Note: the PDK is modified. The flow below ran on IHP SG13G2 with a modified .lib file, in which the cells' delays, pin capacitances and power were randomly rescaled. The results are therefore not those of the original IHP SG13G2. The other PDK files (.lef, .gds, wire RC) are unchanged.

File: src/rtl/regfile_clr.sv
// ---------------------------------------------------------------------------
// regfile_clr
//
// WIDTH x DEPTH register file sitting between the datapath bus and the ALU
// operand inputs. Two combinational read ports (A, B), one synchronous write
// port (R), an optional hardwired-zero register 0, optional write-through
// bypass on the read ports, and a bulk-clear engine that zeroes the file one
// entry per cycle under a request/busy/done handshake.
//
// Parameters:
//   WIDTH   - data width of each register and of bus/a/b
//   DEPTH   - number of registers (power of two, >= 2)
//   ZERO_R0 - 1: register 0 always reads 0 and ignores writes
//   BYPASS  - 1: a read port returns bus when the same-cycle write (IDLE only)
//             targets the selected register
//   SELW    - selector width, $clog2(DEPTH) (derived, not overridable)
//
// Ports:
//   clk     - clock, all state updates on the rising edge
//   rst     - asynchronous active-low reset
//   wen     - write enable for port R
//   selA    - read port A register select
//   selB    - read port B register select
//   selR    - write port register select
//   bus     - write data
//   clrReq  - bulk-clear request, sampled on the rising edge in IDLE
//   a       - read port A data (combinational)
//   b       - read port B data (combinational)
//   clrBusy - clear engine active (registered)
//   clrDone - one-cycle pulse after the last entry is cleared (registered)
// ---------------------------------------------------------------------------
module regfile_clr #(
    parameter int unsigned WIDTH   = 16,
    parameter int unsigned DEPTH   = 16,
    parameter bit          ZERO_R0 = 1'b0,
    parameter bit          BYPASS  = 1'b1,
    localparam int unsigned SELW   = $clog2(DEPTH)
) (
    input  logic             clk,
    input  logic             rst,
    input  logic             wen,
    input  logic [SELW-1:0]  selA,
    input  logic [SELW-1:0]  selB,
    input  logic [SELW-1:0]  selR,
    input  logic [WIDTH-1:0] bus,
    input  logic             clrReq,
    output logic [WIDTH-1:0] a,
    output logic [WIDTH-1:0] b,
    output logic             clrBusy,
    output logic             clrDone
);

    typedef enum logic {
        IDLE  = 1'b0,
        CLEAR = 1'b1
    } state_t;

    localparam logic [SELW-1:0] LAST = SELW'(DEPTH - 1);

    state_t           state;
    logic [SELW-1:0]  clrIdx;
    logic [WIDTH-1:0] mem [DEPTH];

    // A write is only accepted in IDLE; a write to r0 is dropped when r0 is
    // hardwired to zero. The same qualifier gates the read bypass so that a
    // bypassed value is always exactly what will be stored.
    logic wr_ok;
    logic byp_en;

    always_comb begin
        wr_ok  = (state == IDLE) && wen && !(ZERO_R0 && (selR == '0));
        byp_en = BYPASS && wr_ok;
    end

    // Storage, clear engine and handshake flags.
    always_ff @(posedge clk or negedge rst) begin
        if (!rst) begin
            for (int unsigned i = 0; i < DEPTH; i++) begin
                mem[i] <= '0;
            end
            state   <= IDLE;
            clrIdx  <= '0;
            clrBusy <= 1'b0;
            clrDone <= 1'b0;
        end else begin
            case (state)
                IDLE: begin
                    clrDone <= 1'b0;
                    // A write coinciding with the clear request still lands;
                    // the sweep that follows zeroes it anyway.
                    if (wr_ok) begin
                        mem[selR] <= bus;
                    end
                    if (clrReq) begin
                        state   <= CLEAR;
                        clrIdx  <= '0;
                        clrBusy <= 1'b1;
                    end
                end
                CLEAR: begin
                    mem[clrIdx] <= '0;
                    clrIdx      <= clrIdx + 1'b1;
                    clrDone     <= 1'b0;
                    if (clrIdx == LAST) begin
                        state   <= IDLE;
                        clrBusy <= 1'b0;
                        clrDone <= 1'b1;
                    end
                end
                default: begin
                    state   <= IDLE;
                    clrIdx  <= '0;
                    clrBusy <= 1'b0;
                    clrDone <= 1'b0;
                end
            endcase
        end
    end

    // Read port A
    always_comb begin
        a = mem[selA];
        if (ZERO_R0 && (selA == '0)) begin
            a = '0;
        end else if (byp_en && (selR == selA)) begin
            a = bus;
        end
    end

    // Read port B
    always_comb begin
        b = mem[selB];
        if (ZERO_R0 && (selB == '0)) begin
            b = '0;
        end else if (byp_en && (selR == selB)) begin
            b = bus;
        end
    end

endmodule

File: config.mk
export PLATFORM = ihp-sg13g2
export DESIGN_NAME = regfile_clr
export DESIGN_NICKNAME = d
export VERILOG_FILES = /design/src/rtl/regfile_clr.sv
export SDC_FILE = /design/constraint.sdc
export NUM_CORES = 1
export LEC_CHECK = 0
export BUFFER_PORTS_ARGS = -buffer_cell sg13g2_buf_4
export CAP_MARGIN = 20
export CORE_MARGIN = 22
export CORE_UTILIZATION = 40
export CTS_BUF_LIST = sg13g2_buf_16
export DETAILED_ROUTE_END_ITERATION = 16
export LIB_FILES = /design/modified/sg13g2_stdcell_typ_1p20V_25C.lib
export PLACE_DENSITY = 0.58
export SLEW_MARGIN = 20
export SYNTH_ARGS = -nofsm -noshare
export SYNTH_HDL_FRONTEND = slang
export SYNTH_SLANG_ARGS = --single-unit
File: constraint.sdc
create_clock -name clk -period 1 [get_ports clk]
set_input_delay 0.15 -clock clk [delete_from_list [all_inputs] [get_ports clk]]
set_output_delay 0.15 -clock clk [all_outputs]
set_load 0.05 [all_outputs]
File: ihp-sg13g2_excerpts/config.mk
# Excerpt of ihp-sg13g2/config.mk
# The design's config.mk overrides what is set with ?=.
export DONT_USE_CELLS += \
sg13g2_lgcp_1 \
sg13g2_sighold \
sg13g2_slgcp_1 \
sg13g2_dfrbp_2
export IO_PLACER_V ?= Metal2
export IO_PLACER_H ?= Metal3
export CORE_MARGIN ?= 17.5
export PLACE_DENSITY ?= 0.65
export MIN_ROUTING_LAYER    ?= Metal2
export MAX_ROUTING_LAYER    ?= Metal5
File: ihp-sg13g2_excerpts/tech.lef
# Excerpt of ihp-sg13g2/lef/sg13g2_tech.lef
LAYER Metal1
  TYPE ROUTING ;
  DIRECTION HORIZONTAL ;
  PITCH 0.42 ;
  WIDTH 0.16 ;
END Metal1
LAYER Metal2
  TYPE ROUTING ;
  DIRECTION VERTICAL ;
  PITCH 0.48 ;
  WIDTH 0.20 ;
END Metal2
LAYER Metal3
  TYPE ROUTING ;
  DIRECTION HORIZONTAL ;
  PITCH 0.42 ;
  WIDTH 0.20 ;
END Metal3
LAYER Metal4
  TYPE ROUTING ;
  DIRECTION VERTICAL ;
  PITCH 0.48 ;
  WIDTH 0.20 ;
END Metal4
LAYER Metal5
  TYPE ROUTING ;
  DIRECTION HORIZONTAL ;
  PITCH 0.42 ;
  WIDTH 0.20 ;
END Metal5
# Excerpt of ihp-sg13g2/lef/sg13g2_stdcell.lef
SITE CoreSite
  CLASS CORE ;
  SIZE 0.48 BY 3.78 ;
END CoreSite
File: ihp-sg13g2_excerpts/setRC.tcl
# Excerpt of ihp-sg13g2/setRC.tcl
# kohm/um and pF/um, for estimates until the routed wires are extracted.
set_layer_rc -layer Metal2 -resistance 2.53519E-03 -capacitance 1.69121E-04
set_layer_rc -layer Metal3 -resistance 1.54329E-03 -capacitance 1.82832E-04
set_layer_rc -layer Metal4 -resistance 6.31424E-04 -capacitance 1.66454E-04
set_layer_rc -layer Metal5 -resistance 6.84051E-04 -capacitance 8.57431E-05
set_wire_rc -signal -resistance 2.07259E-03 -capacitance 1.73072E-04
set_wire_rc -clock -resistance 2.48603E-03 -capacitance 1.44812E-04
File: ihp-sg13g2_excerpts/modified/cells.lib
/* Modified .lib (not the original IHP SG13G2 values) */
/* An excerpt, not the whole library; the values are the modified ones that the flow read. It holds,
   for a selection of cell families, the type with the most total area after synthesis of the first
   run. It also covers part of the worst setup path after synthesis of the first run. Delay tables
   are given for some arcs of that path, cut to the rows and columns near its slews and loads. Of an
   arc's conditions, only those that set its delay on the path are kept. Further tables are
   examples, with their first few index points only. Other cells, attributes and tables are omitted.
   */
/* /design/modified/sg13g2_stdcell_typ_1p20V_25C.lib (modified) */
library (sg13g2_stdcell_typ_1p20V_25C) {
  delay_model : table_lookup;
  capacitive_load_unit (1,pf);
  leakage_power_unit : "1pW";
  time_unit : "1ns";
  voltage_unit : "1V";
  input_threshold_pct_fall : 50;
  input_threshold_pct_rise : 50;
  nom_voltage : 1.2;
  output_threshold_pct_fall : 50;
  output_threshold_pct_rise : 50;
  slew_lower_threshold_pct_fall : 20;
  slew_lower_threshold_pct_rise : 20;
  slew_upper_threshold_pct_fall : 80;
  slew_upper_threshold_pct_rise : 80;
  power_lut_template (POWER_7x7ds1) {
    variable_1 : input_transition_time;
    variable_2 : total_output_net_capacitance;
  }
  lu_table_template (TIMING_DELAY_7x7ds1) {
    variable_1 : input_net_transition;
    variable_2 : total_output_net_capacitance;
  }
  power_lut_template (passive_POWER_7x1ds1) {
    variable_1 : input_transition_time;
  }
  cell (sg13g2_a21o_1) {
    area : 12.7008;
    cell_leakage_power : 170.96;
    pin (X) {
      direction : "output";
      function : "((A1*A2)+B1)";
      timing () {
        related_pin : "A1";
        timing_sense : positive_unate;
        timing_type : combinational;
        cell_rise (TIMING_DELAY_7x7ds1) {
          index_1 ("0.0186, 0.0966, 0.174");
          index_2 ("0.001, 0.0234");
          values ( \
            "0.051692, 0.0969344", \
            "0.0746515, 0.119974", \
            "0.0909229, 0.136964" \
          );
        }
      }
      internal_power () {
        related_pin : "B1";
        rise_power (POWER_7x7ds1) {
          index_1 ("0.0186, 0.0966");
          index_2 ("0.001, 0.0234");
          values ( \
            "0.00491296, 0.00524008", \
            "0.00463309, 0.00491071" \
          );
        }
      }
    }
    pin (A1) {
      direction : "input";
      capacitance : 0.00345133;
    }
    pin (A2) {
      direction : "input";
      capacitance : 0.00356532;
    }
    pin (B1) {
      direction : "input";
      capacitance : 0.00334217;
    }
  }
  cell (sg13g2_and4_1) {
    area : 14.5152;
    cell_leakage_power : 86.5881;
    pin (X) {
      direction : "output";
      function : "(A*B*C*D)";
      timing () {
        related_pin : "A";
        timing_sense : positive_unate;
        timing_type : combinational;
        cell_rise (TIMING_DELAY_7x7ds1) {
          index_1 ("0.0186, 0.0966");
          index_2 ("0.001, 0.0234, 0.039");
          values ( \
            "0.0830616, 0.143555, 0.176819", \
            "0.105018, 0.166011, 0.199217" \
          );
        }
      }
    }
    pin (A) {
      direction : "input";
      capacitance : 0.00348356;
    }
    pin (B) {
      direction : "input";
      capacitance : 0.00366881;
    }
    pin (C) {
      direction : "input";
      capacitance : 0.00366205;
    }
    pin (D) {
      direction : "input";
      capacitance : 0.00367375;
    }
  }
  cell (sg13g2_buf_2) {
    area : 9.072;
    pin (X) {
      direction : "output";
      function : "A";
      timing () {
        related_pin : "A";
        timing_sense : positive_unate;
        timing_type : combinational;
        cell_rise (TIMING_DELAY_7x7ds1) {
          index_1 ("0.0186, 0.0966");
          index_2 ("0.001, 0.0468");
          values ( \
            "0.0454153, 0.102224", \
            "0.0757418, 0.133426" \
          );
        }
      }
    }
    pin (A) {
      direction : "input";
      capacitance : 0.00330027;
    }
  }
  cell (sg13g2_buf_4) {
    area : 14.5152;
    cell_leakage_power : 256.389;
    pin (X) {
      direction : "output";
      function : "A";
    }
    pin (A) {
      direction : "input";
      capacitance : 0.00466471;
    }
  }
  cell (sg13g2_buf_8) {
    area : 23.5872;
    pin (X) {
      direction : "output";
      function : "A";
      timing () {
        related_pin : "A";
        timing_sense : positive_unate;
        timing_type : combinational;
        cell_rise (TIMING_DELAY_7x7ds1) {
          index_1 ("0.0186, 0.0966");
          index_2 ("0.001, 0.1872, 0.312");
          values ( \
            "0.045255, 0.104256, 0.139788", \
            "0.0758796, 0.135833, 0.171245" \
          );
        }
      }
    }
    pin (A) {
      direction : "input";
      capacitance : 0.0107929;
    }
  }
  cell (sg13g2_dfrbpq_1) {
    area : 48.9888;
    cell_leakage_power : 413.518;
    pin (Q) {
      direction : "output";
      function : "IQ";
      timing () {
        related_pin : "CLK";
        timing_sense : non_unate;
        timing_type : rising_edge;
        cell_rise (TIMING_DELAY_7x7ds1) {
          index_1 ("0.0186, 0.0966");
          index_2 ("0.001, 0.0234");
          values ( \
            "0.0844085, 0.11964", \
            "0.104697, 0.140239" \
          );
        }
      }
    }
    pin (CLK) {
      direction : "input";
      capacitance : 0.00318513;
      internal_power () {
        rise_power (passive_POWER_7x1ds1) {
          index_1 ("0.0186, 0.0966, 0.174");
          values ( \
            "0.00773276, 0.00746235, 0.00748083" \
          );
        }
      }
    }
    pin (D) {
      direction : "input";
      capacitance : 0.00163256;
    }
    pin (RESET_B) {
      direction : "input";
      capacitance : 0.00584966;
    }
    ff (IQ,IQN) {
      clear : "RESET_B'";
      clocked_on : "CLK";
      next_state : "D";
    }
  }
  cell (sg13g2_inv_1) {
    area : 5.4432;
    cell_leakage_power : 45.9923;
    pin (Y) {
      direction : "output";
      function : "!(A)";
      timing () {
        related_pin : "A";
        timing_sense : negative_unate;
        timing_type : combinational;
        cell_rise (TIMING_DELAY_7x7ds1) {
          index_1 ("0.0186, 0.0966");
          index_2 ("0.001, 0.0234");
          values ( \
            "0.0162461, 0.0670686", \
            "0.0314684, 0.100629" \
          );
        }
      }
    }
    pin (A) {
      direction : "input";
      capacitance : 0.00301082;
    }
  }
  cell (sg13g2_mux2_1) {
    area : 18.144;
    pin (X) {
      direction : "output";
      function : "(!S*A0)+(S*A1)";
      timing () {
        related_pin : "A1";
        timing_sense : positive_unate;
        timing_type : combinational;
        cell_fall (TIMING_DELAY_7x7ds1) {
          index_1 ("0.0186, 0.0966");
          index_2 ("0.039, 0.0648");
          values ( \
            "0.179985, 0.230253", \
            "0.208248, 0.25858" \
          );
        }
      }
    }
    pin (A0) {
      direction : "input";
      capacitance : 0.00342008;
    }
    pin (A1) {
      direction : "input";
      capacitance : 0.00354807;
    }
    pin (S) {
      direction : "input";
      capacitance : 0.00621188;
    }
  }
  cell (sg13g2_mux4_1) {
    area : 38.1024;
    cell_leakage_power : 362.681;
    pin (X) {
      direction : "output";
      function : "(A0*(!S0*!S1))+(A1*(S0*!S1))+(A2*(!S0*S1))+(A3*(S0*S1))";
      timing () {
        related_pin : "A3";
        timing_sense : positive_unate;
        timing_type : combinational;
        cell_fall (TIMING_DELAY_7x7ds1) {
          index_1 ("0.0186, 0.0966");
          index_2 ("0.001, 0.0234");
          values ( \
            "0.147616, 0.217228", \
            "0.173916, 0.243408" \
          );
        }
      }
      timing () {
        related_pin : "S0";
        timing_sense : negative_unate;
        timing_type : combinational;
        when : "(A2 * !A3 * S1)";
        cell_fall (TIMING_DELAY_7x7ds1) {
          index_1 ("0.0186, 0.0966, 0.174");
          index_2 ("0.001, 0.0234");
          values ( \
            "0.167558, 0.23717", \
            "0.201608, 0.271099", \
            "0.223329, 0.292744" \
          );
        }
      }
      internal_power () {
        related_pin : "S1";
        rise_power (POWER_7x7ds1) {
          index_1 ("0.0186, 0.0966, 0.174");
          index_2 ("0.001, 0.0234, 0.039");
          values ( \
            "0.00513116, 0.00533761, 0.00536915", \
            "0.00533361, 0.00558367, 0.00560009", \
            "0.00552126, 0.00571038, 0.00576006" \
          );
        }
      }
    }
    pin (A0) {
      direction : "input";
      capacitance : 0.00342235;
    }
    pin (A1) {
      direction : "input";
      capacitance : 0.00339448;
    }
    pin (A2) {
      direction : "input";
      capacitance : 0.00342069;
    }
    pin (A3) {
      direction : "input";
      capacitance : 0.00349666;
    }
    pin (S0) {
      direction : "input";
      capacitance : 0.010146;
    }
    pin (S1) {
      direction : "input";
      capacitance : 0.0061722;
    }
  }
  cell (sg13g2_nand2b_1) {
    area : 9.072;
    cell_leakage_power : 66.8814;
    pin (Y) {
      direction : "output";
      function : "!(!A_N*B)";
      timing () {
        related_pin : "A_N";
        timing_sense : positive_unate;
        timing_type : combinational;
        cell_rise (TIMING_DELAY_7x7ds1) {
          index_1 ("0.0186, 0.0966, 0.174");
          index_2 ("0.001, 0.0234");
          values ( \
            "0.0322957, 0.0728891", \
            "0.0529735, 0.0939207", \
            "0.0660145, 0.107336" \
          );
        }
      }
    }
    pin (A_N) {
      direction : "input";
      capacitance : 0.00244398;
    }
    pin (B) {
      direction : "input";
      capacitance : 0.00329765;
    }
  }
  cell (sg13g2_nor2_1) {
    area : 7.2576;
    cell_leakage_power : 51.4126;
    pin (Y) {
      direction : "output";
      function : "!(A+B)";
      timing () {
        related_pin : "A";
        timing_sense : negative_unate;
        timing_type : combinational;
        cell_rise (TIMING_DELAY_7x7ds1) {
          index_1 ("0.0186, 0.0966, 0.174");
          index_2 ("0.001, 0.0234");
          values ( \
            "0.0285246, 0.117584", \
            "0.0446152, 0.138747", \
            "0.0533582, 0.157213" \
          );
        }
      }
    }
    pin (A) {
      direction : "input";
      capacitance : 0.00337515;
    }
    pin (B) {
      direction : "input";
      capacitance : 0.00324016;
    }
  }
  cell (sg13g2_o21ai_1) {
    area : 9.072;
    cell_leakage_power : 135.505;
    pin (Y) {
      direction : "output";
      function : "!((A1+A2)*B1)";
      timing () {
        related_pin : "A1";
        timing_sense : negative_unate;
        timing_type : combinational;
        cell_rise (TIMING_DELAY_7x7ds1) {
          index_1 ("0.0186, 0.0966");
          index_2 ("0.001, 0.0234, 0.039");
          values ( \
            "0.0474575, 0.158775, 0.234999", \
            "0.0676973, 0.181783, 0.258207" \
          );
        }
      }
    }
    pin (A1) {
      direction : "input";
      capacitance : 0.00455159;
    }
    pin (A2) {
      direction : "input";
      capacitance : 0.00450981;
    }
    pin (B1) {
      direction : "input";
      capacitance : 0.004333;
    }
  }
  cell (sg13g2_or2_1) {
    area : 9.072;
    cell_leakage_power : 59.7454;
    pin (X) {
      direction : "output";
      function : "(A+B)";
      timing () {
        related_pin : "A";
        timing_sense : positive_unate;
        timing_type : combinational;
        cell_rise (TIMING_DELAY_7x7ds1) {
          index_1 ("0.0186, 0.0966");
          index_2 ("0.001, 0.0234");
          values ( \
            "0.0462207, 0.10032", \
            "0.0766949, 0.131223" \
          );
        }
      }
    }
    pin (A) {
      direction : "input";
      capacitance : 0.00348094;
    }
    pin (B) {
      direction : "input";
      capacitance : 0.00323894;
    }
  }
  cell (sg13g2_xor2_1) {
    area : 14.5152;
    cell_leakage_power : 181.121;
    pin (X) {
      direction : "output";
      function : "(A^B)";
      timing () {
        related_pin : "A";
        timing_sense : non_unate;
        timing_type : combinational;
        cell_rise (TIMING_DELAY_7x7ds1) {
          index_1 ("0.0186, 0.0966, 0.174");
          index_2 ("0.001, 0.0234");
          values ( \
            "0.0299504, 0.0972402", \
            "0.0445432, 0.114121", \
            "0.0534735, 0.128331" \
          );
        }
      }
    }
    pin (A) {
      direction : "input";
      capacitance : 0.00654961;
    }
    pin (B) {
      direction : "input";
      capacitance : 0.0058546;
    }
  }
}
The following results are with the modified .lib, not the original.
==> After elaboration in Yosys (flattened, before gate mapping) <==
Cells that the tools add are included.
{ "word_totals": {"ff_bits": 263, "latchBits": 0, "mem_bits_rw": 0, "romBits": 0, "input_bits": 32, "out_inout_bits": 34, "wordCells": 71, "mem_count": 0} }
{ "op_classes": {"add_sub_neg": 1, "mul": 0, "div": 0, "magnitude_cmp": 6, "n_eq_ne": 6, "n_shift": 0, "mux": 25, "bitwise": 7, "n_reduce_logical": 6} }
{ "op_table": {"columns": ["cell", "count"], "rows": [
  ["$pmux W256 S2", 1],
  ["$and A256 B256 Y256", 1],
  ["$bwmux W256", 1],
  ["$mux W256", 1],
  ["$not A256 Y256", 1],
  ["$bmux W16 S4", 2],
  ["$demux W16 S4", 2],
  ["$mux W16", 8],
  ["$ge A5 B5 Y1 const B", 4],
  ["$not A4 Y5", 4],
  ["$lt A5 B1 Y1 const B", 2],
  ["$eq A4 B4 Y1", 2],
  ["$pmux W4 S2", 1],
  ["$pmux W1 S2", 3],
  ["$logic_and A1 B1 Y1", 5],
  ["$mux W1", 5],
  ["$add A4 B1 Y4 const B", 1],
  ["$eq A4 B4 Y1 const B", 1],
  ["$mux W4", 1],
  ["$ne A2 B2 Y1 const B", 2],
  ["$ne A2 B1 Y1 const B", 1],
  ["$reduce_and A2 Y1", 1],
  ["$not A1 Y1", 1]
]} }

==> Depth between registers and ports, before layout <==
Gate-level depths: netlist of the first run.
{ "depth": {"ltp_word": 8, "mapped_depth": 9, "mapped_depth_nobuf": 4} }

==> Worst setup path before layout of the first run <==
OpenSTA, ideal clock, no wires.
{ "synth_timing": {"path_kind": "input -> output", "startpoint": "input port selA[0]", "endpoint": "output port a[10]", "t_arrival_ps": 952, "required_ps": 850, "path_slack_ps": -102, "cell_stages": 6, "path_buffers": 3, "path_cell_list": "buf_2 buf_8 buf_8 mux4_1 mux4_1 mux2_1"} }
{ "synth_between": {"elab_chain_cells": 5, "word_cells_on_any_way": 7, "cone_classes": "eq/ne: 1; mux: 4; bitwise: 1; reduce/logical: 1"} }
{ "synth_rtl": {"columns": ["item", "line", "text"], "rows": [
  ["start: declaration", "42", "input logic [SELW-1:0] selA,"],
  ["$not A4 Y5 (not written as such)", "122", "a = mem[selA];"],
  ["$bmux W16 S4", "122", null],
  ["$mux W16 (not written as such) (2 in series)", "122", null],
  ["$mux W16 *", "125", "end else if (byp_en && (selR == selA)) begin"],
  ["end: declaration", "47", "output logic [WIDTH-1:0] a,"]
]} }
Every way passes the cells marked *; elsewhere a longest branch is shown, timed or not. The select of a mux whose other input is x is not followed.

==> Worst setup path after layout of the first run <==
{ "layout_timing": {"startpoint": "input port selB[0]", "endpoint": "output port b[6]"} }
{ "layout_between": {"elab_chain_cells": 5, "word_cells_on_any_way": 7, "cone_classes": "eq/ne: 1; mux: 4; bitwise: 1; reduce/logical: 1"} }
{ "layout_rtl": {"columns": ["item", "line", "text"], "rows": [
  ["start: declaration", "43", "input logic [SELW-1:0] selB,"],
  ["$not A4 Y5 (not written as such)", "132", "b = mem[selB];"],
  ["$bmux W16 S4", "132", null],
  ["$mux W16 (not written as such) (2 in series)", "132", null],
  ["$mux W16 *", "135", "end else if (byp_en && (selR == selB)) begin"],
  ["end: declaration", "48", "output logic [WIDTH-1:0] b,"]
]} }
Marked as above.

==> Cells and area after synthesis of the first run, for the excerpt's cell types <==
{ "synth_cells_by_type": {"columns": ["lib_cell", "count", "area_um2"], "rows": [
  ["dfrbpq_1", 263, 12884.1],
  ["mux4_1", 154, 5867.8],
  ["a21o_1", 256, 3251.4],
  ["nor2_1", 261, 1894.2],
  ["mux2_1", 65, 1179.4],
  ["buf_4", 56, 812.9],
  ["buf_8", 28, 660.4],
  ["buf_2", 36, 326.6],
  ["nand2b_1", 24, 217.7],
  ["xor2_1", 7, 101.6],
  ["o21ai_1", 6, 54.4],
  ["or2_1", 2, 18.1],
  ["and4_1", 1, 14.5],
  ["inv_1", 2, 10.9],
  ["types not in the excerpt (13)", 89, 863.7],
  ["all cells", 1250, 28157.7]
]} }

==> Cell delays on the worst setup path before layout of the first run <==
OpenSTA, ideal clock, no wires.
{ "synth_path_start": {"path_kind": "input -> output", "port_arrival_ns": 0.1500} }
{ "synth_path_arcs": {"columns": ["lib_cell", "arc", "edges", "input_transition_ns", "fanout", "load_cap_pF", "arc_delay_ns", "out_arrival_ns"], "rows": [
  ["buf_2", "A->X", "rise->rise", 0.0000, 2, 0.0158, 0.0565, 0.2065],
  ["buf_8", "A->X", "rise->rise", 0.0350, 10, 0.1092, 0.0861, 0.2926],
  ["buf_8", "A->X", "rise->rise", 0.0544, 10, 0.1209, 0.0976, 0.3902],
  ["mux4_1", "S0->X", "rise->fall", 0.0593, 1, 0.0034, 0.1929, 0.5831],
  ["mux4_1", "A3->X", "fall->fall", 0.0343, 1, 0.0035, 0.1607, 0.7438],
  ["mux2_1", "A1->X", "fall->fall", 0.0367, 1, 0.0500, 0.2080, 0.9517]
]} }
{ "synth_path_end": {"t_arrival_ns": 0.9517, "required_ns": 0.8500, "path_slack_ns": -0.1017} }

The following results are with the modified .lib, not the original.
==> flow_summary.yaml, run 1 <==
outcome:
  status: "finished, violations left"
  violations: "negative setup slack"
timing:
  fin_crit_ns: 1.14
  slew_viol_final: 0
  worstMarginPinSlew_ns: 0.313
  rsz0062_at_grt: "true"
  fanout_violations: 0
  skew_ns: 0.00859
  setup_slack_ns: -0.144
  finalSetupTns_ns: -3.02
  final-hold-violation-count: 0
  fin_crit_sh_pct: 114
  timing.fmax_mhz: 874
  maxSlewHeadroom_pct: 87.5
  setup_viol: 32
setup_path:
  cpMaxStageDelayCell: "mux4_1"
  critPathLaunch: "selB[0]"
  critPathMaxFanout: 8
  path_class: "input pin to output pin"
  path_buf_inv: 4
  crit_chain: "buf_16 -> buf_1 -> buf_8 -> mux4_1 -> mux4_1 -> mux2_2 -> buf_8"
  max_stage_delay_ns: 0.20
  critPathRequiredTime_ns: 0.85
  critPathCaptureType: "output pin"
  cp.arrival_ns: 0.99
  cp_top_family: "multiplexers"
  critPathLaunchType: "input pin"
  r2r-start: "state"
synthesis:
  yosysWarnings: 1
  ys_seq_area_share_pct: 45.8
  ys_ff_latch: 263
  syn_nets: 1282
  synth_cells: 1250
  synth_area_um2: 28200
  syn_area_per_cell_um2: 22.5
  yosysUniqueCellTypes: 27
pwr:
  power.density_nw_per_um2: 786
  swShare_pct: 32.0
  p_comb_share_pct: 23.2
  switchingPower_mw: 8.63
  finalPower_mw: 26.9
  max-vdd-ir-drop_v: 0.0214
  p_leak_nw: 1720
  seqPwrFrac_pct: 47.7
  p_clk_share_pct: 29.0
  p_int_mw: 18.3
drt:
  vias: 11300
  drt_wl_total_um: 70100
  initialDrtViolationCount: 702
  avgRoutedWirePerCell_um: 46.1
  first_pass_iters: 5
  via_per_inst: 7.42
  ant_nets: 0
  drc: 0
global_routing:
  overflow: 0
  grt_pass1_vias: 11900
  antenna_found_initial: 0
  grt_usage_pct: 9.48
  grt_max_degree: 9
  grt_first_pass_wirelength_um: 101000
cells_and_area:
  final_cell_mix: "nor2_1 (261), a21o_1 (256), dfrbpq_1 (217), mux4_1 (154), buf_1 (129)"
  nets: 1547
  syn_to_final_growth_pct: 21.7
  drive_above_1_share_pct: 25.4
  antenna_cells: 0
  final_common_cell: "nor2_1"
  finalNonFillerCells: 1521
die:
  taps: 0
  rows: 70
  start_util_pct: 40.2
  fp.dieH_um: 309
  die-area_um2: 95700
  die_w_um: 309
  num_io_pins: 66
  coreArea_um2: 70100
clock_network:
  clock_latency_ns: 0.23
  clockBufferDepth: 3
  htreeDepth: 3
  path_clk_slew_ns: 0.02
  cts_made_buffers: 42
  root_buffer: "buf_16"
  cts_tree: "done"
  cts_sinks: 263
place:
  dpl.hpwl_um: 52600
  place_inst: 1444
  place_congestion: 0.473
  port_buffers: 65
run:
  cap_viol_max_count: 0
hold_path:
  min_path_type: "input pin to register"
  hp-start: "clrReq"
[sequential cells by signal (all words and copies together) (netlist names)]
register / cells
mem: 256
clrIdx: 4
clrBusy: 1
clrDone: 1
state: 1
[power groups by stage]
stage	clock, mW	combinational [mW]	sequential [mW]
after floorplan	0	4.22	12.5
after global placement	0	5.87	12.8
after detailed placement	0	5.92	12.9
after CTS	7.81	6.20	12.8
after global routing	8.20	6.64	13.0
final	7.83	6.26	12.9
[metal layers]
metal	global-route usage, %	routed length, µm
Metal2	23.3	37200
Metal5	0	41
Metal4	0.862	2680
Metal3	14.7	30200
[cells by family after synthesis]
logic type / Yosys count / share of synthesized area, %
compound gates: 262 / 11.7
xor+xnor: 10 / 0.515
buf+inv: 159 / 7.79
flops: 263 / 45.8
mux: 219 / 25.0
simple gates: 337 / 9.17
[cells in the mapped netlist (all sizes together)]
library cell	number	share of area [%]
or2	2	0.064
buf	157	7.8
mux4	154	21
and3	1	0.045
nor3	3	0.097
a21o	256	12
nand3	13	0.42
inv	2	0.039
nor2	262	6.8
xor2	7	0.36
nand4	3	0.12
nor2b	8	0.30
mux2	65	4.2
dfrbpq	263	46
and4	1	0.052
and2	1	0.032
xnor2	3	0.15
nand2b	24	0.77
nand3b	1	0.045
nand2	18	0.46
o21ai	6	0.19
[area by class of cell]
cell class | instances | area [µm²]
fillers | 3775 | 35800
clock inverters | 1 | 5.44
flip-flops and latches | 263 | 13000
inverters | 2 | 10.9
multi-input cells | 828 | 13200
clock buffers | 49 | 2220
repair buffers | 378 | 5910
[per-stage QoR]
step           util (%)  hold slack, ns  instance area [µm²]  worst slack (ns)
5_1_grt            48.9          0.0120                34300            -0.187
4_1_cts            48.4          0.0176                33900            -0.155
2_1_floorplan         -           0.171                28600           -0.0184
6_report           48.9          0.0512                34300            -0.144
3_3_place_gp       43.5           0.175                30500            -0.267
3_5_place_dp       43.5           0.178                30500            -0.248
[final timing paths]
path	to	slack, ns	depth (start not counted)
worst max register to register	mem[139]	0.07	7
worst min register to register	mem[45]	0.18	1
max in group asynchronous	mem[187]	0.35	5
worst max-delay path	b[6]	-0.14	7
min in group asynchronous	mem[133]	0.21	2
worst min-delay path	clrIdx[2]	0.05	2
[repair_timing]
item / CTS / global route
endpoints found under the setup margin: 32 / 32
hold buffers: 0 / 0
gates cloned: 0 / 0
resized for setup: 134 / 27
pin swaps: 3 / 2
setup buffers: 12 / 17
No activity file was read; power rests on OpenSTA's default activity.
==> run 2, diff against run 1 <==
--- a/config.mk
+++ b/config.mk
@@ -12,7 +12,7 @@
 export CTS_BUF_LIST = sg13g2_buf_16
 export DETAILED_ROUTE_END_ITERATION = 16
 export LIB_FILES = /design/modified/sg13g2_stdcell_typ_1p20V_25C.lib
-export PLACE_DENSITY = 0.58
+export PLACE_DENSITY = 0.56
 export SLEW_MARGIN = 20
 export SYNTH_ARGS = -nofsm -noshare
 export SYNTH_HDL_FRONTEND = slang
==> constraint.sdc (replaced) <==
create_clock -name clk -period 1.45 [get_ports clk]
set_input_delay 0.2175 -clock clk [delete_from_list [all_inputs] [get_ports clk]]
set_output_delay 0.2175 -clock clk [all_outputs]
set_load 0.05 [all_outputs]
The following results are with the modified .lib, not the original.
==> flow_summary.yaml, run 2 (synthesis gave the netlist of run 1 again) <==
global_routing:
  globalRoutemetal2Util_pct: 23.7
  use_metal4_pct: 0.0767
  grt_first_pass_wirelength_um: 100000
  antenna_found_initial: 0
  grt_max_degree: 9
  grt_usage_pct: 9.40
  top_usage_layer: "Metal2"
  grt_util_metal3_pct: 14.8
  overflow: 0
  grt_pass1_vias: 11900
cells_and_area:
  final_cell_mix: "dfrbpq_1 (263), nor2_1 (261), a21o_1 (256), buf_1 (167), mux4_1 (154)"
  post-route-util_pct: 45.0
  drive_above_1_share_pct: 13.5
  nets: 1478
  finalInstanceArea_um2: 31600
  syn_to_final_growth_pct: 12.2
  largestRegisters: "mem: 256 flops, clrIdx: 4 flops"
  largest_reg_flops: 256
  antenna_cells: 0
  final_common_cell: "dfrbpq_1"
  top_register: "mem"
clock_network:
  cts_made_buffers: 42
  cts_tree: "done"
  clockBufferDepth: 3
  cts_sinks: 263
  path_clk_slew_ns: 0.02
  cts_setup_buffers: 0
  postCtsHoldBufs: 0
  clock_latency_ns: 0.22
  root_buffer: "buf_16"
  htreeDepth: 3
  post_cts_resized: 0
hold_path:
  min_path_type: "input pin to register"
run:
  cap_viol_max_count: 0
timing:
  slew_viol_final: 0
  skew_ns: 0.00534
  setup_slack_ns: 0.0870
  final-hold-violation-count: 0
  fanout_violations: 0
  timing.fmax_mhz: 734
  fin_crit_ns: 1.36
  finalSetupTns_ns: 0
  worstMarginPinSlew_ns: 0.357
  maxSlewHeadroom_pct: 85.8
  setup_viol: 0
  rsz0062_at_grt: "false"
  fin_crit_sh_pct: 94.0
setup_path:
  cp.arrival_ns: 1.15
  critPathMaxFanout: 8
  critPathRequiredTime_ns: 1.23
  cpMaxStageDelayCell: "buf_2"
  critPathCaptureType: "output pin"
  cp_common_cell: "buf_4"
  crit_chain: "buf_4 -> buf_2 -> xor2_1 -> nor3_1 -> nand3_1 -> buf_4 -> buf_1 -> mux2_1 -> buf_4"
  path_buf_inv: 5
  critPathLaunchType: "input pin"
  cp_top_family: "buffers and inverters"
  max_stage_delay_ns: 0.15
  path_class: "input pin to output pin"
pwr:
  seqPwrFrac_pct: 48.5
  p_int_mw: 12.3
  p_leak_nw: 1780
  power.density_nw_per_um2: 576
  p_clk_share_pct: 29.9
  swShare_pct: 32.3
  finalPower_mw: 18.2
  switchingPower_mw: 5.87
  p_comb_share_pct: 21.6
  max-vdd-ir-drop_v: 0.0177
place:
  dpl_cell_area_um2: 29400
  port_buffers: 65
  pre_cts_ws_ns: 0.0870
  dpl.hpwl_um: 52300
  place_congestion: 0.454
die:
  fp.dieH_um: 309
  num_io_pins: 66
  coreArea_um2: 70100
  rows: 70
  taps: 0
  die_w_um: 309
  die-area_um2: 95700
  start_util_pct: 40.2
drt:
  initialDrtViolationCount: 605
  avgRoutedWirePerCell_um: 47.7
  first_pass_iters: 5
  vias: 11200
  via_per_inst: 7.75
  ant_nets: 0
  drt_wl_total_um: 69200
  drc: 0
outcome:
  status: "finished, final reports clean"
[run 2: power by group through the flow]
stage          Clock, mW  Sequential, mW  Combinational, mW
6_report            5.44            8.83               3.94
5_1_grt             5.69            8.92               4.20
4_1_cts             5.43            8.82               3.93
3_5_place_dp           0            8.86               3.91
3_3_place_gp           0            8.85               3.88
2_1_floorplan          0            8.61               2.86
[run 2: routing by layer]
layer   vias to the layer above  wire length [µm]
Metal5                        -                 0
Metal4                        0              1760
Metal3                      224             30300
Metal2                     5736             37100
Metal1                     5288                 -
[run 2: worst register-to-register path, stage delays in order, from the launching register on]
cell	delay, ns
dfrbpq_1	0.10
buf_2	0.10
buf_1	0.15
buf_1	0.21
buf_1	0.13
nand2b_1	0.09
buf_1	0.16
nor2_1	0.06
a21o_1	0.07
[run 2: layout make-up]
type	instances	area, µm²
timing repair buffer	309	3380
fill	3931	38500
multi-input combinational	828	13100
clock buffer	49	2220
clock inverter	1	5.44
inverter	2	10.9
sequential	263	12900
[run 2: path summary, 6_finish.rpt]
kind                             end  depth (start not counted)  slack, ns     start
max                             a[3]                          9       0.09   selA[0]
min in group asynchronous    mem[56]                          2       0.26       rst
min                        clrIdx[2]                          2       0.12    clrReq
max in group asynchronous   mem[218]                          4       0.80       rst
min reg2reg                 mem[197]                          1       0.18  mem[197]
max reg2reg                 mem[184]                          8       0.32     state
[run 2: per-stage QoR]
| step | hold slack, ns | instances |
|---|---|---|
| CTS | 0.0854 | 1452 |
| global route | 0.0804 | 1452 |
| floorplan | 0.171 | 1250 |
| finish | 0.123 | 1452 |
| global placement | 0.175 | 1402 |
| detailed placement | 0.175 | 1402 |
==> run 3, diff against run 2 <==
==> constraint.sdc (replaced) <==
create_clock -name clk -period 1.45 [get_ports clk]
set_input_delay 0.2175 -clock clk [delete_from_list [all_inputs] [get_ports clk]]
set_output_delay 0.2175 -clock clk [all_outputs]
set_load 0.1 [all_outputs]
The following results are with the modified .lib, not the original.
==> flow_summary.yaml, run 3 (synthesis gave the netlist of run 1 again) <==
outcome:
  status: "finished, final reports clean"
clock_network:
  cts_setup_buffers: 0
  cts_tree: "done"
  htreeDepth: 3
  cts_sinks: 263
  root_buffer: "buf_16"
  post_cts_resized: 0
  clockBufferDepth: 3
  path_clk_slew_ns: 0.02
  postCtsHoldBufs: 0
  clock_latency_ns: 0.23
  cts_made_buffers: 42
pwr:
  max-vdd-ir-drop_v: 0.00735
  p_comb_share_pct: 22.8
  p_int_mw: 12.3
  swShare_pct: 33.1
  switchingPower_mw: 6.10
  p_clk_share_pct: 29.4
  seqPwrFrac_pct: 47.9
  power.density_nw_per_um2: 584
  p_leak_nw: 1780
  finalPower_mw: 18.4
setup_path:
  path_class: "input pin to output pin"
  path_buf_inv: 4
  crit_chain: "buf_4 -> buf_8 -> buf_2 -> mux4_1 -> mux4_1 -> mux2_1 -> buf_4"
  critPathMaxFanout: 8
  cp_top_family: "multiplexers"
  cp.arrival_ns: 1.17
  cpMaxStageDelayCell: "mux4_1"
  critPathRequiredTime_ns: 1.23
  critPathCaptureType: "output pin"
  critPathLaunchType: "input pin"
  max_stage_delay_ns: 0.20
timing:
  timing.fmax_mhz: 719
  slew_viol_final: 0
  fin_crit_ns: 1.39
  fanout_violations: 0
  setup_viol: 0
  rsz0062_at_grt: "false"
  worstMarginPinSlew_ns: 0.371
  skew_ns: 0.00601
  fin_crit_sh_pct: 95.9
  final-hold-violation-count: 0
  finalSetupTns_ns: 0
  maxSlewHeadroom_pct: 85.2
drt:
  vias: 11000
  avgRoutedWirePerCell_um: 47.2
  initialDrtViolationCount: 570
  via_per_inst: 7.57
  first_pass_iters: 5
  drc: 0
  metal2Wirelength_um: 35900
  ant_nets: 0
  drt_wl_total_um: 68400
  metal3_length_um: 30800
  wl_metal4_um: 1740
die:
  die_w_um: 309
  coreArea_um2: 70100
  rows: 70
  fp.dieH_um: 309
  die-area_um2: 95700
  start_util_pct: 40.2
  taps: 0
  num_io_pins: 66
place:
  place_congestion: 0.455
  port_buffers: 65
  dpl_cell_area_um2: 29300
  dpl.hpwl_um: 51300
cells_and_area:
  largestRegisters: "mem: 256 flops, clrIdx: 4 flops"
  finalInstanceArea_um2: 31500
  final_cell_mix: "dfrbpq_1 (263), nor2_1 (261), a21o_1 (256), buf_1 (163), mux4_1 (154)"
  nets: 1476
  final_common_cell: "dfrbpq_1"
  syn_to_final_growth_pct: 12.0
  antenna_cells: 0
  nFillCells: 3948
  drive_above_1_share_pct: 13.7
  top_register: "mem"
  largest_reg_flops: 256
global_routing:
  grt_pass1_vias: 11600
  globalRoutemetal2Util_pct: 22.6
  grt_usage_pct: 9.26
  grt_util_metal3_pct: 14.9
  use_metal4_pct: 0.357
  antenna_found_initial: 0
  overflow: 0
  grt_first_pass_wirelength_um: 98200
  grt_max_degree: 9
  top_usage_layer: "Metal2"
hold_path:
  min_path_type: "input pin to register"
run:
  cap_viol_max_count: 0
[run 3: cell count changes in the layout (fill, tap and decap cells not counted)]
cell / change
buf_1: -4
buf_8: -2
buf_2: +4
[run 3: path summary, 6_finish.rpt]
check	start	to	slack (ns)	cells after the start
max	selB[0]	b[1]	0.06	7
min	clrReq	clrIdx[2]	0.12	2
max reg2reg	state	mem[246]	0.39	6
min reg2reg	clrIdx[2]	clrIdx[2]	0.18	2
max in group asynchronous	rst	mem[234]	0.79	4
min in group asynchronous	rst	mem[39]	0.24	2
[run 3: power groups by stage]
stage               clock network, mW  logic [mW]  registers, mW
floorplan                           0        3.11           8.64
detailed placement                  0        4.17           8.86
global route                     5.66        4.46           8.92
finish                           5.41        4.20           8.82
global placement                    0        4.14           8.84
CTS                              5.41        4.19           8.81
[run 3: layout make-up]
type | count | area [µm²] | share of cell area [%]
timing repair buffer | 307 | 3340 | 10.6
sequential | 263 | 12900 | 40.9
multi-input combinational | 828 | 13100 | 41.5
clock inverter | 1 | 5.44 | 0.0173
inverter | 2 | 10.9 | 0.0345
clock buffer | 49 | 2220 | 7.05
[run 3: routing by layer]
| layer | vias up | share of wire [%] |
|---|---|---|
| Metal5 | - | 0.0015 |
| Metal2 | 5484 | 52 |
| Metal4 | 2 | 2.5 |
| Metal1 | 5288 | - |
| Metal3 | 206 | 45 |
[run 3: stage by stage]
| step | hold slack (ns) | cells | setup slack, ns | util (%) |
|---|---|---|---|---|
| floorplan | 0.171 | 1250 | 0.117 | - |
| global placement | 0.172 | 1400 | 0.0327 | 41.8 |
| detailed placement | 0.174 | 1400 | 0.0300 | 41.8 |
| CTS | 0.0911 | 1450 | 0.0262 | 45.0 |
| global route | 0.0906 | 1450 | 0.0105 | 45.0 |
| finish | 0.124 | 1450 | 0.0595 | 45.0 |
